Note: the PDK is modified. The flow below ran on IHP SG13G2 with a modified .lib file, in which the cells' delays, pin capacitances and power were randomly rescaled. The results are therefore not those of the original IHP SG13G2. The other PDK files (.lef, .gds, wire RC) are unchanged.

--- config.mk ---
export PLATFORM = ihp-sg13g2
export DESIGN_NAME = popcount_seq
export DESIGN_NICKNAME = d
export VERILOG_FILES = /design/src/rtl/popcount_seq.sv
export SDC_FILE = /design/constraint.sdc
export NUM_CORES = 1
export LEC_CHECK = 0
export BUFFER_PORTS_ARGS = -buffer_cell sg13g2_buf_2
export CAP_MARGIN = 20
export CORE_ASPECT_RATIO = 0.7
export CORE_MARGIN = 25
export CORE_UTILIZATION = 48
export CTS_BUF_LIST = sg13g2_buf_16
export DETAILED_ROUTE_END_ITERATION = 12
export GPL_ROUTABILITY_DRIVEN = 0
export GPL_TIMING_DRIVEN = 0
export LIB_FILES = /design/modified/sg13g2_stdcell_typ_1p20V_25C.lib
export PLACE_DENSITY = 0.71
export SKIP_LAST_GASP = 1
export SLEW_MARGIN = 10
export SYNTH_ARGS = -nofsm -noshare
export SYNTH_HDL_FRONTEND = slang
export SYNTH_SLANG_ARGS = --single-unit
--- constraint.sdc ---
create_clock -name clk -period 3.5 [get_ports clk]
set_clock_uncertainty 0.05 [all_clocks]
set_input_delay 0.175 -clock clk [delete_from_list [all_inputs] [get_ports clk]]
set_output_delay 0.175 -clock clk [all_outputs]
set_load 0.05 [all_outputs]
--- src/rtl/popcount_seq.sv ---
// popcount_seq: multi-cycle population count / Hamming distance unit.
// Counts one CHUNK-bit slice of the latched operand per cycle and presents
// the total with parity and zero flags through a ready/valid output.
//
// Ports:
//   clk        in   clock, all state changes on the rising edge
//   rst        in   synchronous active-high reset
//   in_valid   in   operand request valid
//   in_ready   out  unit can accept a request (IDLE only)
//   mode       in   0 = popcount(a), 1 = popcount(a ^ b)
//   a, b       in   WIDTH-bit operands (b ignored when mode=0)
//   out_valid  out  result valid (DONE only)
//   out_ready  in   consumer accepts the result
//   count      out  CW-bit number of set bits
//   parity     out  count[0]
//   zero       out  count == 0
module popcount_seq #(
  parameter int unsigned WIDTH = 32,
  parameter int unsigned CHUNK = 8
) (
  input  logic                       clk,
  input  logic                       rst,
  input  logic                       in_valid,
  output logic                       in_ready,
  input  logic                       mode,
  input  logic [WIDTH-1:0]           a,
  input  logic [WIDTH-1:0]           b,
  output logic                       out_valid,
  input  logic                       out_ready,
  output logic [$clog2(WIDTH+1)-1:0] count,
  output logic                       parity,
  output logic                       zero
);

  localparam int unsigned NCH = WIDTH / CHUNK;
  localparam int unsigned CW  = $clog2(WIDTH + 1);
  localparam int unsigned SW  = $clog2(CHUNK + 1);
  localparam int unsigned IW  = (NCH > 1) ? $clog2(NCH) : 1;
  localparam logic [IW-1:0] LAST_IDX = IW'(NCH - 1);

  // Reject parameter sets that do not tile the operand into whole slices
  generate
    if ((CHUNK == 0) || (CHUNK > WIDTH) || ((WIDTH % CHUNK) != 0)) begin : g_bad_params
      $error("popcount_seq: WIDTH must be a non-zero multiple of CHUNK");
    end
  endgenerate

  typedef enum logic [1:0] {
    S_IDLE = 2'd0,
    S_RUN  = 2'd1,
    S_DONE = 2'd2
  } state_t;

  state_t           r_state,     w_state_nxt;
  logic [WIDTH-1:0] r_op,        w_op_nxt;
  logic [CW-1:0]    r_acc,       w_acc_nxt;
  logic [IW-1:0]    r_idx,       w_idx_nxt;
  logic [CW-1:0]    r_count,     w_count_nxt;
  logic             r_parity,    w_parity_nxt;
  logic             r_zero,      w_zero_nxt;
  logic             r_in_ready,  w_in_ready_nxt;
  logic             r_out_valid, w_out_valid_nxt;

  logic [CHUNK-1:0] w_slice;
  logic [SW-1:0]    w_slice_cnt;

  // Current slice and its bit count
  always_comb begin
    w_slice     = CHUNK'(r_op >> (int'(r_idx) * CHUNK));
    w_slice_cnt = '0;
    for (int i = 0; i < int'(CHUNK); i++) begin
      w_slice_cnt = w_slice_cnt + SW'(w_slice[i]);
    end
  end

  // Next-state and next-register values
  always_comb begin
    w_state_nxt  = r_state;
    w_op_nxt     = r_op;
    w_acc_nxt    = r_acc;
    w_idx_nxt    = r_idx;
    w_count_nxt  = r_count;
    w_parity_nxt = r_parity;
    w_zero_nxt   = r_zero;

    case (r_state)
      S_IDLE: begin
        if (in_valid) begin
          w_state_nxt = S_RUN;
          w_op_nxt    = mode ? (a ^ b) : a;
          w_acc_nxt   = '0;
          w_idx_nxt   = '0;
        end
      end
      S_RUN: begin
        w_acc_nxt = r_acc + CW'(w_slice_cnt);
        w_idx_nxt = r_idx + 1'b1;
        if (r_idx == LAST_IDX) begin
          // Result registers only change here, so they hold the last
          // result through IDLE and RUN of the following request.
          w_state_nxt  = S_DONE;
          w_count_nxt  = w_acc_nxt;
          w_parity_nxt = w_acc_nxt[0];
          w_zero_nxt   = (w_acc_nxt == '0);
        end
      end
      S_DONE: begin
        if (out_ready) begin
          w_state_nxt = S_IDLE;
        end
      end
      default: begin
        w_state_nxt = S_IDLE;
      end
    endcase

    w_in_ready_nxt  = (w_state_nxt == S_IDLE);
    w_out_valid_nxt = (w_state_nxt == S_DONE);
  end

  // State and datapath registers
  always_ff @(posedge clk) begin
    if (rst) begin
      r_state     <= S_IDLE;
      r_op        <= '0;
      r_acc       <= '0;
      r_idx       <= '0;
      r_count     <= '0;
      r_parity    <= 1'b0;
      r_zero      <= 1'b1;
      r_in_ready  <= 1'b1;
      r_out_valid <= 1'b0;
    end else begin
      r_state     <= w_state_nxt;
      r_op        <= w_op_nxt;
      r_acc       <= w_acc_nxt;
      r_idx       <= w_idx_nxt;
      r_count     <= w_count_nxt;
      r_parity    <= w_parity_nxt;
      r_zero      <= w_zero_nxt;
      r_in_ready  <= w_in_ready_nxt;
      r_out_valid <= w_out_valid_nxt;
    end
  end

  assign in_ready  = r_in_ready;
  assign out_valid = r_out_valid;
  assign count     = r_count;
  assign parity    = r_parity;
  assign zero      = r_zero;

endmodule
--- ihp-sg13g2_excerpts/config.mk ---
# From ihp-sg13g2/config.mk (excerpt)
# A value set with ?= is a default, which the design's own settings replace.
export DONT_USE_CELLS += \
sg13g2_lgcp_1 \
sg13g2_sighold \
sg13g2_slgcp_1 \
sg13g2_dfrbp_2
export MIN_ROUTING_LAYER    ?= Metal2
export MAX_ROUTING_LAYER    ?= Metal5
--- ihp-sg13g2_excerpts/tech.lef ---
# From ihp-sg13g2/lef/sg13g2_tech.lef (excerpt)
LAYER Metal1
  TYPE ROUTING ;
  DIRECTION HORIZONTAL ;
  PITCH 0.42 ;
  WIDTH 0.16 ;
END Metal1
LAYER Metal2
  TYPE ROUTING ;
  DIRECTION VERTICAL ;
  PITCH 0.48 ;
  WIDTH 0.20 ;
END Metal2
LAYER Metal3
  TYPE ROUTING ;
  DIRECTION HORIZONTAL ;
  PITCH 0.42 ;
  WIDTH 0.20 ;
END Metal3
LAYER Metal4
  TYPE ROUTING ;
  DIRECTION VERTICAL ;
  PITCH 0.48 ;
  WIDTH 0.20 ;
END Metal4
LAYER Metal5
  TYPE ROUTING ;
  DIRECTION HORIZONTAL ;
  PITCH 0.42 ;
  WIDTH 0.20 ;
END Metal5
# From ihp-sg13g2/lef/sg13g2_stdcell.lef (excerpt)
SITE CoreSite
  CLASS CORE ;
  SIZE 0.48 BY 3.78 ;
END CoreSite
--- ihp-sg13g2_excerpts/setRC.tcl ---
# From ihp-sg13g2/setRC.tcl (excerpt)
# kohm/um and pF/um, for estimates until the routed wires are extracted.
set_layer_rc -layer Metal2 -resistance 2.53519E-03 -capacitance 1.69121E-04
set_layer_rc -layer Metal3 -resistance 1.54329E-03 -capacitance 1.82832E-04
set_layer_rc -layer Metal4 -resistance 6.31424E-04 -capacitance 1.66454E-04
set_layer_rc -layer Metal5 -resistance 6.84051E-04 -capacitance 8.57431E-05
set_wire_rc -signal -resistance 2.07259E-03 -capacitance 1.73072E-04
set_wire_rc -clock -resistance 2.48603E-03 -capacitance 1.44812E-04
--- ihp-sg13g2_excerpts/modified/cells.lib ---
/* Modified .lib (not the original IHP SG13G2 values) */
/* Excerpt of the modified library that the flow read. Cells: for some kinds of gate, the type with
   the most instances after synthesis of the first run. Some cells of the worst setup path after
   synthesis of the first run are included. Some of that path's arcs have their delay table, with
   only the index points near the path's slews and loads. Where several tables fit an arc's edges,
   the slowest sets its delay; tables that set no delay on this path are left out. The other tables
   are samples, cut to their first index points. Everything else is left out. */
/* /design/modified/sg13g2_stdcell_typ_1p20V_25C.lib (modified) */
library (sg13g2_stdcell_typ_1p20V_25C) {
  delay_model : table_lookup;
  capacitive_load_unit (1,pf);
  leakage_power_unit : "1pW";
  time_unit : "1ns";
  voltage_unit : "1V";
  nom_voltage : 1.2;
  power_lut_template (POWER_7x7ds1) {
    variable_1 : input_transition_time;
    variable_2 : total_output_net_capacitance;
  }
  lu_table_template (TIMING_DELAY_7x7ds1) {
    variable_1 : input_net_transition;
    variable_2 : total_output_net_capacitance;
  }
  power_lut_template (passive_POWER_7x1ds1) {
    variable_1 : input_transition_time;
  }
  cell (sg13g2_a21oi_1) {
    area : 9.072;
    cell_leakage_power : 263.297;
    pin (Y) {
      direction : "output";
      function : "!((A1*A2)+B1)";
      timing () {
        related_pin : "A1";
        timing_sense : negative_unate;
        timing_type : combinational;
        cell_rise (TIMING_DELAY_7x7ds1) {
          index_1 ("0.0186, 0.0966");
          index_2 ("0.001, 0.0234, 0.039");
          values ( \
            "0.0389355, 0.148323, 0.223051", \
            "0.0602977, 0.175264, 0.250344" \
          );
        }
      }
    }
    pin (A1) {
      direction : "input";
      capacitance : 0.00337559;
    }
    pin (A2) {
      direction : "input";
      capacitance : 0.00341543;
    }
    pin (B1) {
      direction : "input";
      capacitance : 0.00322368;
    }
  }
  cell (sg13g2_and2_1) {
    area : 9.072;
    cell_leakage_power : 177.517;
    pin (X) {
      direction : "output";
      function : "(A*B)";
    }
    pin (A) {
      direction : "input";
      capacitance : 0.00231373;
    }
    pin (B) {
      direction : "input";
      capacitance : 0.00230787;
    }
  }
  cell (sg13g2_and4_1) {
    area : 14.5152;
    pin (X) {
      direction : "output";
      function : "(A*B*C*D)";
      timing () {
        related_pin : "D";
        timing_sense : positive_unate;
        timing_type : combinational;
        cell_fall (TIMING_DELAY_7x7ds1) {
          index_1 ("0.0186, 0.0966");
          index_2 ("0.001, 0.0234");
          values ( \
            "0.101942, 0.182615", \
            "0.155828, 0.237164" \
          );
        }
      }
    }
    pin (A) {
      direction : "input";
      capacitance : 0.00215649;
    }
    pin (B) {
      direction : "input";
      capacitance : 0.00227117;
    }
    pin (C) {
      direction : "input";
      capacitance : 0.00226698;
    }
    pin (D) {
      direction : "input";
      capacitance : 0.00227423;
    }
  }
  cell (sg13g2_buf_1) {
    area : 7.2576;
    cell_leakage_power : 237.182;
    pin (X) {
      direction : "output";
      function : "A";
    }
    pin (A) {
      direction : "input";
      capacitance : 0.00208232;
    }
  }
  cell (sg13g2_buf_4) {
    area : 14.5152;
    pin (X) {
      direction : "output";
      function : "A";
      timing () {
        related_pin : "A";
        timing_sense : positive_unate;
        timing_type : combinational;
        cell_fall (TIMING_DELAY_7x7ds1) {
          index_1 ("0.0186, 0.0966, 0.174");
          index_2 ("0.001, 0.0936");
          values ( \
            "0.0855491, 0.173505", \
            "0.136788, 0.226125", \
            "0.170599, 0.262795" \
          );
        }
      }
    }
    pin (A) {
      direction : "input";
      capacitance : 0.00340598;
    }
  }
  cell (sg13g2_dfrbpq_1) {
    area : 48.9888;
    cell_leakage_power : 602.409;
    pin (Q) {
      direction : "output";
      function : "IQ";
      timing () {
        related_pin : "CLK";
        timing_sense : non_unate;
        timing_type : rising_edge;
        cell_rise (TIMING_DELAY_7x7ds1) {
          index_1 ("0.0186, 0.0966");
          index_2 ("0.001, 0.0234");
          values ( \
            "0.153186, 0.217125", \
            "0.190005, 0.254508" \
          );
        }
      }
    }
    pin (CLK) {
      direction : "input";
      capacitance : 0.00224344;
      internal_power () {
        rise_power (passive_POWER_7x1ds1) {
          index_1 ("0.0186, 0.0966, 0.174");
          values ( \
            "0.0199947, 0.0192955, 0.0193433" \
          );
        }
      }
    }
    pin (D) {
      direction : "input";
      capacitance : 0.00114989;
    }
    pin (RESET_B) {
      direction : "input";
      capacitance : 0.00412019;
    }
    ff (IQ,IQN) {
      clear : "RESET_B'";
      clocked_on : "CLK";
      next_state : "D";
    }
  }
  cell (sg13g2_inv_1) {
    area : 5.4432;
    cell_leakage_power : 113.406;
    pin (Y) {
      direction : "output";
      function : "!(A)";
      timing () {
        related_pin : "A";
        timing_sense : negative_unate;
        timing_type : combinational;
        cell_rise (TIMING_DELAY_7x7ds1) {
          index_1 ("0.0186, 0.0966, 0.174");
          index_2 ("0.001, 0.0234");
          values ( \
            "0.0263228, 0.108668", \
            "0.0509868, 0.163045", \
            "0.0633079, 0.206118" \
          );
        }
      }
    }
    pin (A) {
      direction : "input";
      capacitance : 0.00263805;
    }
  }
  cell (sg13g2_mux4_1) {
    area : 38.1024;
    cell_leakage_power : 734.661;
    pin (X) {
      direction : "output";
      function : "(A0*(!S0*!S1))+(A1*(S0*!S1))+(A2*(!S0*S1))+(A3*(S0*S1))";
      timing () {
        related_pin : "S0";
        timing_sense : negative_unate;
        timing_type : combinational;
        when : "(A2 * !A3 * S1)";
        cell_fall (TIMING_DELAY_7x7ds1) {
          index_1 ("0.0186, 0.0966, 0.174");
          index_2 ("0.001, 0.0234");
          values ( \
            "0.163661, 0.231654", \
            "0.19692, 0.264794", \
            "0.218135, 0.285936" \
          );
        }
      }
    }
    pin (A0) {
      direction : "input";
      capacitance : 0.0026711;
    }
    pin (A1) {
      direction : "input";
      capacitance : 0.00264935;
    }
    pin (A2) {
      direction : "input";
      capacitance : 0.00266981;
    }
    pin (A3) {
      direction : "input";
      capacitance : 0.0027291;
    }
    pin (S0) {
      direction : "input";
      capacitance : 0.00791883;
    }
    pin (S1) {
      direction : "input";
      capacitance : 0.00481733;
    }
  }
  cell (sg13g2_nand2_1) {
    area : 7.2576;
    cell_leakage_power : 95.0574;
    pin (Y) {
      direction : "output";
      function : "!(A*B)";
    }
    pin (A) {
      direction : "input";
      capacitance : 0.00242418;
    }
    pin (B) {
      direction : "input";
      capacitance : 0.00250162;
    }
  }
  cell (sg13g2_nand4_1) {
    area : 10.8864;
    pin (Y) {
      direction : "output";
      function : "!(A*B*C*D)";
      timing () {
        related_pin : "D";
        timing_sense : negative_unate;
        timing_type : combinational;
        cell_fall (TIMING_DELAY_7x7ds1) {
          index_1 ("0.0186, 0.0966, 0.174");
          index_2 ("0.001, 0.0234, 0.039");
          values ( \
            "0.11448, 0.360028, 0.529146", \
            "0.150136, 0.400179, 0.569795", \
            "0.17457, 0.432542, 0.6029" \
          );
        }
      }
    }
    pin (A) {
      direction : "input";
      capacitance : 0.00241167;
    }
    pin (B) {
      direction : "input";
      capacitance : 0.00252869;
    }
    pin (C) {
      direction : "input";
      capacitance : 0.00254442;
    }
    pin (D) {
      direction : "input";
      capacitance : 0.00251945;
    }
  }
  cell (sg13g2_nor2_1) {
    area : 7.2576;
    cell_leakage_power : 136.824;
    pin (Y) {
      direction : "output";
      function : "!(A+B)";
      internal_power () {
        related_pin : "B";
        rise_power (POWER_7x7ds1) {
          index_1 ("0.0186, 0.0966, 0.174");
          index_2 ("0.001, 0.0234");
          values ( \
            "0.00367142, 0.00435812", \
            "0.00353431, 0.00394181", \
            "0.00378758, 0.00390545" \
          );
        }
      }
    }
    pin (A) {
      direction : "input";
      capacitance : 0.00343597;
    }
    pin (B) {
      direction : "input";
      capacitance : 0.00329854;
    }
  }
  cell (sg13g2_nor3_1) {
    area : 9.072;
    pin (Y) {
      direction : "output";
      function : "!(A+B+C)";
      timing () {
        related_pin : "A";
        timing_sense : negative_unate;
        timing_type : combinational;
        cell_rise (TIMING_DELAY_7x7ds1) {
          index_1 ("0.0186, 0.0966, 0.174");
          index_2 ("0.001, 0.0234, 0.039");
          values ( \
            "0.0767666, 0.275602, 0.412142", \
            "0.10234, 0.302984, 0.439952", \
            "0.117871, 0.324683, 0.461865" \
          );
        }
      }
    }
    pin (A) {
      direction : "input";
      capacitance : 0.00340241;
    }
    pin (B) {
      direction : "input";
      capacitance : 0.00341515;
    }
    pin (C) {
      direction : "input";
      capacitance : 0.0032756;
    }
  }
  cell (sg13g2_o21ai_1) {
    area : 9.072;
    cell_leakage_power : 315.334;
    pin (Y) {
      direction : "output";
      function : "!((A1+A2)*B1)";
      timing () {
        related_pin : "A1";
        timing_sense : negative_unate;
        timing_type : combinational;
        cell_rise (TIMING_DELAY_7x7ds1) {
          index_1 ("0.0186, 0.0966");
          index_2 ("0.001, 0.0234, 0.039");
          values ( \
            "0.05481, 0.183374, 0.271407", \
            "0.0781856, 0.209946, 0.298211" \
          );
        }
      }
    }
    pin (A1) {
      direction : "input";
      capacitance : 0.0028321;
    }
    pin (A2) {
      direction : "input";
      capacitance : 0.0028061;
    }
    pin (B1) {
      direction : "input";
      capacitance : 0.00269609;
    }
  }
  cell (sg13g2_or2_1) {
    area : 9.072;
    cell_leakage_power : 155.108;
    pin (X) {
      direction : "output";
      function : "(A+B)";
      timing () {
        related_pin : "A";
        timing_sense : positive_unate;
        timing_type : combinational;
        cell_rise (TIMING_DELAY_7x7ds1) {
          index_1 ("0.0186, 0.0966, 0.174");
          index_2 ("0.001, 0.0234, 0.039");
          values ( \
            "0.057494, 0.124788, 0.169089", \
            "0.095401, 0.163229, 0.207584", \
            "0.119847, 0.188561, 0.232875" \
          );
        }
      }
    }
    pin (A) {
      direction : "input";
      capacitance : 0.0025675;
    }
    pin (B) {
      direction : "input";
      capacitance : 0.002389;
    }
  }
  cell (sg13g2_tiehi) {
    area : 7.2576;
    cell_leakage_power : 147.488;
    pin (L_HI) {
      direction : "output";
      function : "1";
    }
  }
  cell (sg13g2_xnor2_1) {
    area : 14.5152;
    pin (Y) {
      direction : "output";
      function : "!(A^B)";
      timing () {
        related_pin : "B";
        timing_sense : positive_unate;
        timing_type : combinational;
        when : "A";
        cell_fall (TIMING_DELAY_7x7ds1) {
          index_1 ("0.0966, 0.174, 0.3294");
          index_2 ("0.001, 0.0234, 0.039");
          values ( \
            "0.0925226, 0.175883, 0.232702", \
            "0.111026, 0.195416, 0.252215", \
            "0.137554, 0.224292, 0.280947" \
          );
        }
      }
    }
    pin (A) {
      direction : "input";
      capacitance : 0.00483474;
    }
    pin (B) {
      direction : "input";
      capacitance : 0.00437595;
    }
  }
  cell (sg13g2_xor2_1) {
    area : 14.5152;
    cell_leakage_power : 382.571;
    pin (X) {
      direction : "output";
      function : "(A^B)";
      internal_power () {
        related_pin : "B";
        rise_power (POWER_7x7ds1) {
          index_1 ("0.0186, 0.0966");
          index_2 ("0.001, 0.0234");
          values ( \
            "0.0115034, 0.0108256", \
            "0.0103753, 0.0102854" \
          );
        }
      }
    }
    pin (A) {
      direction : "input";
      capacitance : 0.00494093;
    }
    pin (B) {
      direction : "input";
      capacitance : 0.00441662;
    }
  }
}
The following results are with the modified .lib, not the original.
# ---- Cells and area after synthesis of the first run, for the excerpt's cell types
# cell_type n total_area_um2
set synth_cell_usage {}
lappend synth_cell_usage {nor2_1 84 609.6}
lappend synth_cell_usage {dfrbpq_1 50 2449.4}
lappend synth_cell_usage {a21oi_1 48 435.5}
lappend synth_cell_usage {nand2_1 47 341.1}
lappend synth_cell_usage {xor2_1 35 508.0}
lappend synth_cell_usage {buf_1 27 196.0}
lappend synth_cell_usage {xnor2_1 12 174.2}
lappend synth_cell_usage {o21ai_1 11 99.8}
lappend synth_cell_usage {mux4_1 8 304.8}
lappend synth_cell_usage {inv_1 8 43.5}
lappend synth_cell_usage {nand4_1 7 76.2}
lappend synth_cell_usage {and2_1 6 54.4}
lappend synth_cell_usage {nor3_1 6 54.4}
lappend synth_cell_usage {or2_1 6 54.4}
lappend synth_cell_usage {buf_4 3 43.5}
lappend synth_cell_usage {and4_1 1 14.5}
lappend synth_cell_usage {tiehi 1 7.3}
lappend synth_cell_usage {{types not in the excerpt (16)} 51 756.4}
lappend synth_cell_usage {total 411 6223.2}

# ---- Slew, load and delay along the worst setup path after synthesis of the first run
# Ideal clock, no wire load.
dict set report synth_launch {
  path_kind {register -> register}
  launch_clk_at_ns 0.0000
}
# cell_type pins edge_in_out in_slew_ns load_cap_pF cell_delay_ns t_out_ns
set synth_path_arcs {}
lappend synth_path_arcs {dfrbpq_1 {CLK to Q} {rise to rise} 0.0000 0.0160 0.1870 0.1870}
lappend synth_path_arcs {buf_16 {A to X} {rise to rise} 0.0730 0.0496 0.1260 0.3130}
lappend synth_path_arcs {mux4_1 {S0 to X} {rise to fall} 0.0392 0.0078 0.1929 0.5059}
lappend synth_path_arcs {buf_8 {A to X} {fall to fall} 0.0446 0.0264 0.1156 0.6216}
lappend synth_path_arcs {and4_1 {D to X} {fall to fall} 0.0360 0.0034 0.1227 0.7443}
lappend synth_path_arcs {nor3_1 {B to Y} {fall to rise} 0.0349 0.0026 0.0910 0.8353}
lappend synth_path_arcs {nand4_1 {D to Y} {rise to fall} 0.0751 0.0044 0.1776 1.0129}
lappend synth_path_arcs {xnor2_1 {B to Y} {fall to fall} 0.1226 0.0033 0.1072 1.1201}
lappend synth_path_arcs {buf_4 {A to X} {fall to fall} 0.0404 0.0267 0.1244 1.2445}
lappend synth_path_arcs {nor3_1 {A to Y} {fall to rise} 0.0489 0.0188 0.2449 1.4894}
lappend synth_path_arcs {nor4_2 {A to Y} {rise to fall} 0.2687 0.0158 0.1336 1.6230}
lappend synth_path_arcs {nor4_2 {A to Y} {fall to rise} 0.0912 0.0127 0.2053 1.8283}
lappend synth_path_arcs {mux2_1 {S to X} {rise to fall} 0.1715 0.0034 0.1677 1.9960}
lappend synth_path_arcs {a21oi_1 {A1 to Y} {fall to rise} 0.0314 0.0011 0.0431 2.0392}
dict set report synth_capture {
  arrival_ns 2.0392
  required_time_ns 3.3271
  slack_ns 1.2879
}

The following results are with the modified .lib, not the original.
==> metrics, run 1 <==
WL Metal2=between 7000 and 8000 um; Worst setup SP type=flip-flop; largest cells by area after synthesis=dfrbpq_1, nor2_1, xor2_1, a21oi_1, nand2_1; Slew headroom=86.6%; vias in the first global route=between 3000 and 4000; H-tree Lvls=3; die height=between 100 and 150 um; most instantiated cells after synthesis=nor2_1, dfrbpq_1, a21oi_1; CP Capture Type=flip-flop; r2r startpoint=r_idx[1]; cells after synthesis=slightly above 400; postcts setup bufs=0; Worst Max-Slew Pin Slew=around 0.34 ns; total of cells resized after clock tree synthesis=0; clock buffer count from CTS=9; Critical Path AT=around 3.3 ns; WL/cell=about 26 um; Multi-input gate area=between 3000 and 4000 um^2; Nets=641; Mapped Avg Cell Area=around 15 um^2; DRT Wirelength=between 10000 and 15000 um; ant diodes=0; Fmax achieved=0.309 GHz; RSZ-0062 raised after global routing=false; minimum clock period after layout=between 3 and 4 ns; first-pass GRT wire length=22400 um; Setup Total Neg Slack=0 ns; dominant synthesized flop cell=dfrbpq_1; final setup fails=0; largest net degree at the start of global routing=11; CTS sink count=50; CORE AREA=roughly 12000 um^2; Psw=around 320 uW; Seq pwr share=between 60% and 70%; FP Rows=24; #FFs+latches synth=50; Synth cell types=33; share of layout cells above drive strength 1=roughly 18%; Register Area=2450 um^2; max-fanout violation count=0; Clk pwr share=between 20% and 30%; Max Cap Violations=0; Metal3 WL=around 6800 um; most common cell in the synthesized netlist=nor2_1; PD cells=307 nW/um^2; Tightest Hold Check Type=in2reg; worst-path fanout max=8; Clock Tree Buf Depth=2; Die ar.=27000 um^2; DR vias/cell=between 5 and 6; crit path kind=reg2reg; area leader, netlist=dfrbpq_1; Ys Warns=1; number of detailed-route iterations in the first pass=4; CTS hold repair buffers=0; Vias=between 3000 and 4000; Cell Area, Placed=7440 um^2; DRC=0; Filler Cells Inserted=approximately 640; Leakage=between 0.7 and 0.8 uW; Worst-path clk slew=approximately 0.030 ns; Area Overhead vs Synth=26.8%; Layout Utilization=between 60% and 70%; Peak VDD IR=approximately 2.8 mV; die width=approximately 190 um; Comb pwr share=between 10% and 20%; Root Buffer=buf_16; Final Slew Violations=0; Final Cell Area=~7900 um^2; Final period util=between 90% and 100%; DRT antenna net count=0; post-synthesis sequential area ratio=about two fifths; initial antenna violation count=0; internal power=around 2100 uW; dpl ws=0.329 ns; status=complete, no violations; CTS tree=built; WL Metal4=~550 um; Overflow after GRT=0; initial cell density of the core=about half; Critical Path Start=r_idx[1]; post-DP HPWL=around 12000 um; port buffer count=between 70 and 80; Final Hold Viols=0; I/O Pins=79; Final WS setup=between 0.2 and 0.3 ns; Clk Latency, worst-skew pair=0.23 ns; Tap Count=0; Critical Path RT=~3.6 ns; top-area cell type share of the netlist area=approximately 39%; Hold Path Origin=rst; GRT Util Overall=between 7 and 8%; Switching Fraction=around an eighth; mapped cell area=around 6200 um^2; Iteration-0 DRC Markers=approximately 200
[critical path, cell delays in order, from the launching register on]
cell	delay (ns)
dfrbpq_1	0.19
buf_8	0.12
buf_16	0.10
buf_1	0.26
mux4_1	0.21
buf_8	0.15
buf_1	0.22
xor2_1	0.18
xnor2_1	0.11
xnor2_1	0.11
buf_8	0.14
buf_1	0.21
nand2_2	0.14
a221oi_1	0.32
nor4_2	0.14
nor4_2	0.23
a221oi_1	0.14
o21ai_1	0.10
[metal layers]
| metal | share of wire, % | global-route usage [%] | vias up |
|---|---|---|---|
| Metal1 | - | - | 1693 |
| Metal2 | 50 | 17.2 | 1360 |
| Metal3 | 46 | 12.7 | 90 |
| Metal4 | 3.7 | 0.293 | 2 |
| Metal5 | 0.088 | 0 | - |
[worst paths after layout]
path               to  cells past startpoint  slack, ns
max              zero                     17       0.26
min              zero                      3       0.10
min reg2reg  r_op[15]                      2       0.24
max reg2reg      zero                     17       0.26
[layout by cell type, fill, tap and decap left out, drive strengths merged]
cell type	n
nand4	7
nand3b	4
and2	6
buf	148
xnor2	12
or4	1
inv	14
a21oi	48
o21ai	11
and3	2
a22oi	6
nor4	7
xor2	35
or2	6
nor2	84
dfrbpq	50
nor3	6
nand2b	2
nor2b	3
tiehi	50
mux4	8
and4	1
a221oi	2
mux2	3
nand3	8
or3	4
nand2	48
[layout make-up]
class,instances,share of cell area [%]
buffer,38,5.79
clock buffer,9,5.17
clock inverter,6,0.414
inverter,8,0.552
multi-input combinational,314,41.4
sequential,50,31.0
tie,50,4.60
timing repair buffer,101,11.0
[through the flow]
step / total power, uW / hold slack, ns / cells
2_1_floorplan: 1710 / 0.219 / 460
3_3_place_gp: 1780 / 0.228 / 536
3_5_place_dp: 1800 / 0.232 / 560
4_1_cts: 2420 / 0.0953 / 575
5_1_grt: 2480 / 0.113 / 576
6_report: 2420 / 0.102 / 576
[power by group through the flow]
stage | Combinational [uW] | Clock, uW | Sequential [uW]
floorplan | 227 | 0 | 1490
global placement | 296 | 0 | 1490
detailed placement | 315 | 0 | 1490
CTS | 319 | 629 | 1470
global route | 351 | 653 | 1480
finish | 322 | 624 | 1470
[cell families (layout without fill, tap and decap cells)]
kind of cell    Yosys count  count (layout)  share of synthesized area, %
simple gates            189             189                          25.6
compound gates           67              67                          10.1
flops                    50              50                          39.4
xor+xnor                 47              47                          11.0
buf+inv                  46             162                          8.05
mux                      11              11                          5.77
other cells               1              50                         0.117
[registers in the layout (all words and copies together), names as in the netlist]
signal / count
zero: 1
r_op: 32
r_state: 2
r_acc: 6
r_idx: 2
in_ready: 1
count: 6
(Power assumes the default switching activity.)
==> run 2, diff against run 1 <==
Settings changed: ABC_AREA set to 1, PLACE_DENSITY 0.71 to 0.72.
The following results are with the modified .lib, not the original.
==> metrics, run 2 <==
Critical Path AT=approximately 2.9 ns; largest cells by area after synthesis=dfrbpq_1, xor2_1, a21oi_1, o21ai_1, nand2_1; Switching Fraction=about 14%; DRT antenna net count=0; area leader, netlist=dfrbpq_1; first-pass GRT wire length=around 19000 um; most common cell after layout, fill and taps aside=buf_2; Overflow after GRT=0; Multi-input gate area=around 2600 um^2; vias in the first global route=a little under 3000; Final WS setup=just over 0.6 ns; top-area cell type share of the netlist area=around 45%; CP Capture Type=flip-flop; Slew headroom=between 80% and 90%; worst-path cell chain=buf_16 > buf_1 > inv_8 > nor2_2 > inv_2 > o21ai_1 > nor2_1 > xnor2_1 > xnor2_1 > xnor2_1 > xnor2_1 > xnor2_1 > o21ai_1 > xor2_1 > inv_1 > xnor2_1 > inv_1 > nand3_1 > nor2_1 > o21ai_1 > o21ai_1; max FFs per register=32; initial cell density of the core=approximately half; initial antenna violation count=0; Area Overhead vs Synth=30.3%; most common cell in the synthesized netlist=nand2_1; Psw=between 300 and 400 uW; Seq pwr share=60.8%; port buffer count=between 70 and 80; Clk Latency, worst-skew pair=about 0.23 ns; dpl ws=around 0.68 ns; Critical Path RT=~3.6 ns; Die ar.=~25000 um^2; CORE AREA=around 11000 um^2; FP Rows=23; PD cells=between 300 and 400 nW/um^2; Root Buffer=buf_16; Mapped Avg Cell Area=15.0 um^2; Final Slew Violations=0; CTS tree=built; dominant synthesized flop cell=dfrbpq_1; Setup Total Neg Slack=0 ns; post-DP HPWL=10100 um; GRT Util Overall=6.89%; most used cell, CP=xnor2_1; number of detailed-route iterations in the first pass=4; Leakage=0.657 uW; Worst Max-Slew Pin Slew=0.361 ns; cells after synthesis=360; minimum clock period after layout=~2.9 ns; crit path kind=reg2reg; RSZ-0062 raised after global routing=false; Placed Cells incl. Taps=506; internal power=approximately 2100 uW; post-route insts no fill=between 500 and 600; Tap Count=0; Register Area=between 2000 and 2500 um^2; Fmax achieved=roughly 0.35 GHz; #FFs+latches synth=50; Critical-path top delay cell=buf_1; Final period util=roughly 82%; I/O Pins=79; final setup fails=0; Clk pwr share=about a quarter; Max Cap Violations=0; Worst-path clk slew=roughly 0.030 ns; post-synthesis sequential area ratio=45.2%; Vias=around 2800; die height=around 140 um; clock buffer count from CTS=9; total of cells resized after clock tree synthesis=0; worst-path fanout max=8; WL/cell=about 24 um; most instantiated cells after synthesis=nand2_1, a21oi_1, o21ai_1; die width=between 150 and 200 um; Tightest Hold Check Type=in2reg; status=complete, no violations; postcts setup bufs=0; Final Hold Viols=0; most frequent cells in the layout=buf_2, nand2_1, o21ai_1, a21oi_1; Biggest register=r_op; share of layout cells above drive strength 1=19.4%; H-tree Lvls=3; Comb pwr share=14.2%; Peak VDD IR=between 6 and 7 mV; Clock Tree Buf Depth=2; highest cell delay on the worst timing path=slightly below 0.3 ns; DR vias/cell=between 5 and 6; ant diodes=0; Filler Cells Inserted=roughly 600; Nets=approximately 590; largest net degree at the start of global routing=9; Ys Warns=1; Synth cell types=25; CTS sink count=50; Worst setup SP type=flip-flop; CTS hold repair buffers=0; Iteration-0 DRC Markers=just over 200; DRC=0; mapped cell area=approximately 5400 um^2; DRT Wirelength=~12000 um; max-fanout violation count=0
-- run 2: kinds of logic (layout without fill, tap and decap cells) --
family	after synthesis	in the layout	synth area share [%]
flops	50	50	45.2
compound gates	121	121	21.2
other cells	1	50	0.134
xor+xnor	52	52	13.9
simple gates	89	89	12.7
buf+inv	47	159	6.80
-- run 2: metrics by stage --
step / total power [uW] / area (um^2) / hold WS [ns] / utilization (%)
4_1_cts: 2480 / 7060 / 0.0328 / 64.3
6_report: 2480 / 7060 / 0.0494 / 64.3
3_5_place_dp: 1860 / 6620 / 0.243 / 60.3
3_3_place_gp: 1850 / 6470 / 0.240 / 59.0
5_1_grt: 2540 / 7060 / 0.0269 / 64.3
2_1_floorplan: 1770 / 5770 / 0.181 / -
-- run 2: final cells by class --
type                       count  area share (%)
multi-input combinational    262            36.7
sequential                    50            34.7
timing repair buffer          97            12.0
clock buffer                   9            5.79
tie                           50            5.14
buffer                        19            2.75
inverter                      28            2.47
clock inverter                 6           0.463
-- run 2: final timing paths --
path	start	endpoint	slack (ns)	cells past startpoint
hold reg to reg	zero	zero	0.25	2
hold / removal	rst	r_state[0]	0.05	2
setup reg to reg	r_idx[1]	zero	0.62	21
setup / recovery	r_idx[1]	zero	0.62	21
-- run 2: worst max-delay path: cells and delay by family, from the launching register on --
family	cells	cell delay, ns
and+or+nand+nor	4	0.47
DFF	1	0.20
AOI/OAI and AO/OA	4	0.35
buffers and inverters	6	0.76
xor gates and xnor gates	7	0.90
-- run 2: power by group through the flow --
| stage | Sequential (uW) | Combinational, uW | Clock (uW) |
|---|---|---|---|
| finish | 1510 | 353 | 617 |
| global route | 1510 | 385 | 645 |
| CTS | 1510 | 349 | 624 |
| detailed placement | 1520 | 344 | 0 |
| global placement | 1520 | 326 | 0 |
| floorplan | 1510 | 253 | 0 |
-- run 2: routing by layer --
metal   track usage, %  up-vias  routed length [um]
Metal3            11.6       54                5790
Metal1               -     1506                   -
Metal5               0        -                   0
Metal2            16.3     1239                6360
Metal4          0.0905        0                 319
==> run 3, diff against run 2 <==
Clock period 3.5 ns to 2.8 ns, I/O delays scaled along.
The following results are with the modified .lib, not the original.
==> metrics, run 3 (same netlist as run 2, synthesis figures left out) <==
max-fanout violation count=0; Clock Tree Buf Depth=2; crit path capture=count[5]; largest net degree at the start of global routing=9; Critical Path RT=roughly 2.9 ns; DR vias/cell=approximately 5.4; RSZ-0062 raised after global routing=false; Vias=roughly 2800; DRT antenna net count=0; CTS tree=built; Root Buffer=buf_16; Filler Cells Inserted=~580; clock buffer count from CTS=9; most used cell, CP=xnor2_1; Overflow after GRT=0; Slew headroom=between 80% and 90%; R2R Path End=count[5]; Seq pwr share=between 60 and 70%; reg-to-reg slack, setup=between 0.2 and 0.25 ns; Critical-path top delay cell=dfrbpq_1; status=complete, no violations; H-tree Lvls=3; DRC=0; Worst setup SP type=flip-flop; most frequent cells in the layout=buf_2, nand2_1, o21ai_1, a21oi_1; Area Overhead vs Synth=31.3%; Iteration-0 DRC Markers=159; share of layout cells above drive strength 1=~20%; initial cell density of the core=about half; Final Cell Area=approximately 7100 um^2; Final Hold Viols=0; Clk Latency, worst-skew pair=0.23 ns; dpl ws=-0.0213 ns; first-pass GRT wire length=19000 um; Worst Max-Slew Pin Slew=around 0.31 ns; port buffer count=77; PD cells=435 nW/um^2; Critical Path AT=2.65 ns; initial antenna violation count=0; CP Capture Type=flip-flop; minimum clock period after layout=2.59 ns; Setup Total Neg Slack=0 ns; Cell Area, Placed=between 6000 and 7000 um^2; post-DP HPWL=slightly above 10000 um; most common cell after layout, fill and taps aside=buf_2; Nets=590; final setup fails=0; Tap Count=0; ant diodes=0; r2r startpoint=r_idx[1]; die height=139 um; Critical Path Start=r_idx[1]; CTS sink count=50; worst-path cell chain=buf_16 > buf_4 > inv_8 > nor2_2 > inv_2 > o21ai_1 > nor2_1 > xnor2_1 > xnor2_1 > xnor2_1 > xnor2_1 > xnor2_1 > xnor2_1 > nor2_2 > inv_2 > o21ai_1 > a21oi_2 > o21ai_1 > a21oi_2 > nor2_2 > xnor2_1 > nor2_1 > nor2_1; DRT Wirelength=approximately 13000 um; die width=~180 um; Die ar.=24600 um^2; Peak VDD IR=between 8 and 9 mV; GRT Util Overall=approximately 6.9%; Switching Fraction=14.4%; Fmax achieved=~0.39 GHz; post-route insts no fill=around 530; Biggest register=r_op; number of detailed-route iterations in the first pass=4; Tightest Hold Check Type=in2reg; Comb pwr share=14.3%; Clk pwr share=24.9%; crit path kind=reg2reg; CORE AREA=between 10000 and 15000 um^2; Leakage=approximately 0.65 uW; highest cell delay on the worst timing path=0.20 ns; worst-path fanout max=8; Final WS setup=roughly 0.21 ns; Psw=roughly 440 uW; Max Cap Violations=0; Final Slew Violations=0; internal power=roughly 2700 uW; Final period util=roughly 92%; vias in the first global route=between 2000 and 3000; Placed Cells incl. Taps=about 510; I/O Pins=79; Worst-path clk slew=~0.03 ns; FP Rows=23; WL/cell=23.8 um; max FFs per register=32; Register-to-Register Path Depth=23
## run 3: changes by cell type in the layout (fill, tap and decap cells not counted), sizes merged
cell	change
dlygate4sd3	+1
buf	+3
## run 3: area by class of cell
class	instances	area [um^2]	area share, %
Timing Repair Buffer	101	893	12.6
Buffer	19	194	2.73
Clock buffer	9	408	5.74
Tie cell	50	363	5.10
Clock inverter	6	32.7	0.459
Multi-Input combinational cell	262	2590	36.5
Inverter	28	174	2.45
Sequential cell	50	2450	34.5
## run 3: worst min path at each step
stage               startpoint         end  slack [ns]  cells after the start
floorplan                  rst  r_state[0]        0.15                      1
global placement          zero        zero        0.24                      2
detailed placement        zero        zero        0.24                      2
CTS                      a[27]    r_op[27]        0.07                      3
global route             a[27]    r_op[27]        0.05                      3
finish                   a[27]    r_op[27]        0.09                      3
## run 3: stage by stage
step	hold slack (ns)	utilization [%]	power (uW)
floorplan	0.146	-	2210
global placement	0.240	59.0	2310
detailed placement	0.243	60.3	2330
CTS	0.0693	64.5	3100
global route	0.0531	64.8	3180
finish	0.0865	64.8	3100
## run 3: critical path: cells and delay by family (launching register included)
kind            cells  cell delay, ns
xor+xnor            7            0.88
compound gates      5            0.48
buf+inv             5            0.45
simple gates        6            0.43
flops               1            0.20
## run 3: layer usage
layer / track usage (%) / up-vias / wire, um
Metal3: 11.6 / 56 / 5810
Metal4: 0.0905 / 0 / 325
Metal1: - / 1511 / -
Metal5: 0 / - / 0
Metal2: 16.3 / 1251 / 6380
## run 3: power groups by stage
stage	clock, uW	combinational (uW)	sequential [uW]
2_1_floorplan	0	316	1890
3_3_place_gp	0	408	1900
3_5_place_dp	0	430	1900
4_1_cts	781	437	1880
5_1_grt	806	484	1890
6_report	770	443	1880
## run 3: repair_timing
action / 4_1_cts / 5_1_grt
hold endpoints to repair: 1 / 0
cloned: 0 / 0
pin swaps: 0 / 1
hold buffers: 1 / 0
resized for setup: 1 / 4
setup endpoints to repair: 3 / 7
setup buffers: 0 / 3
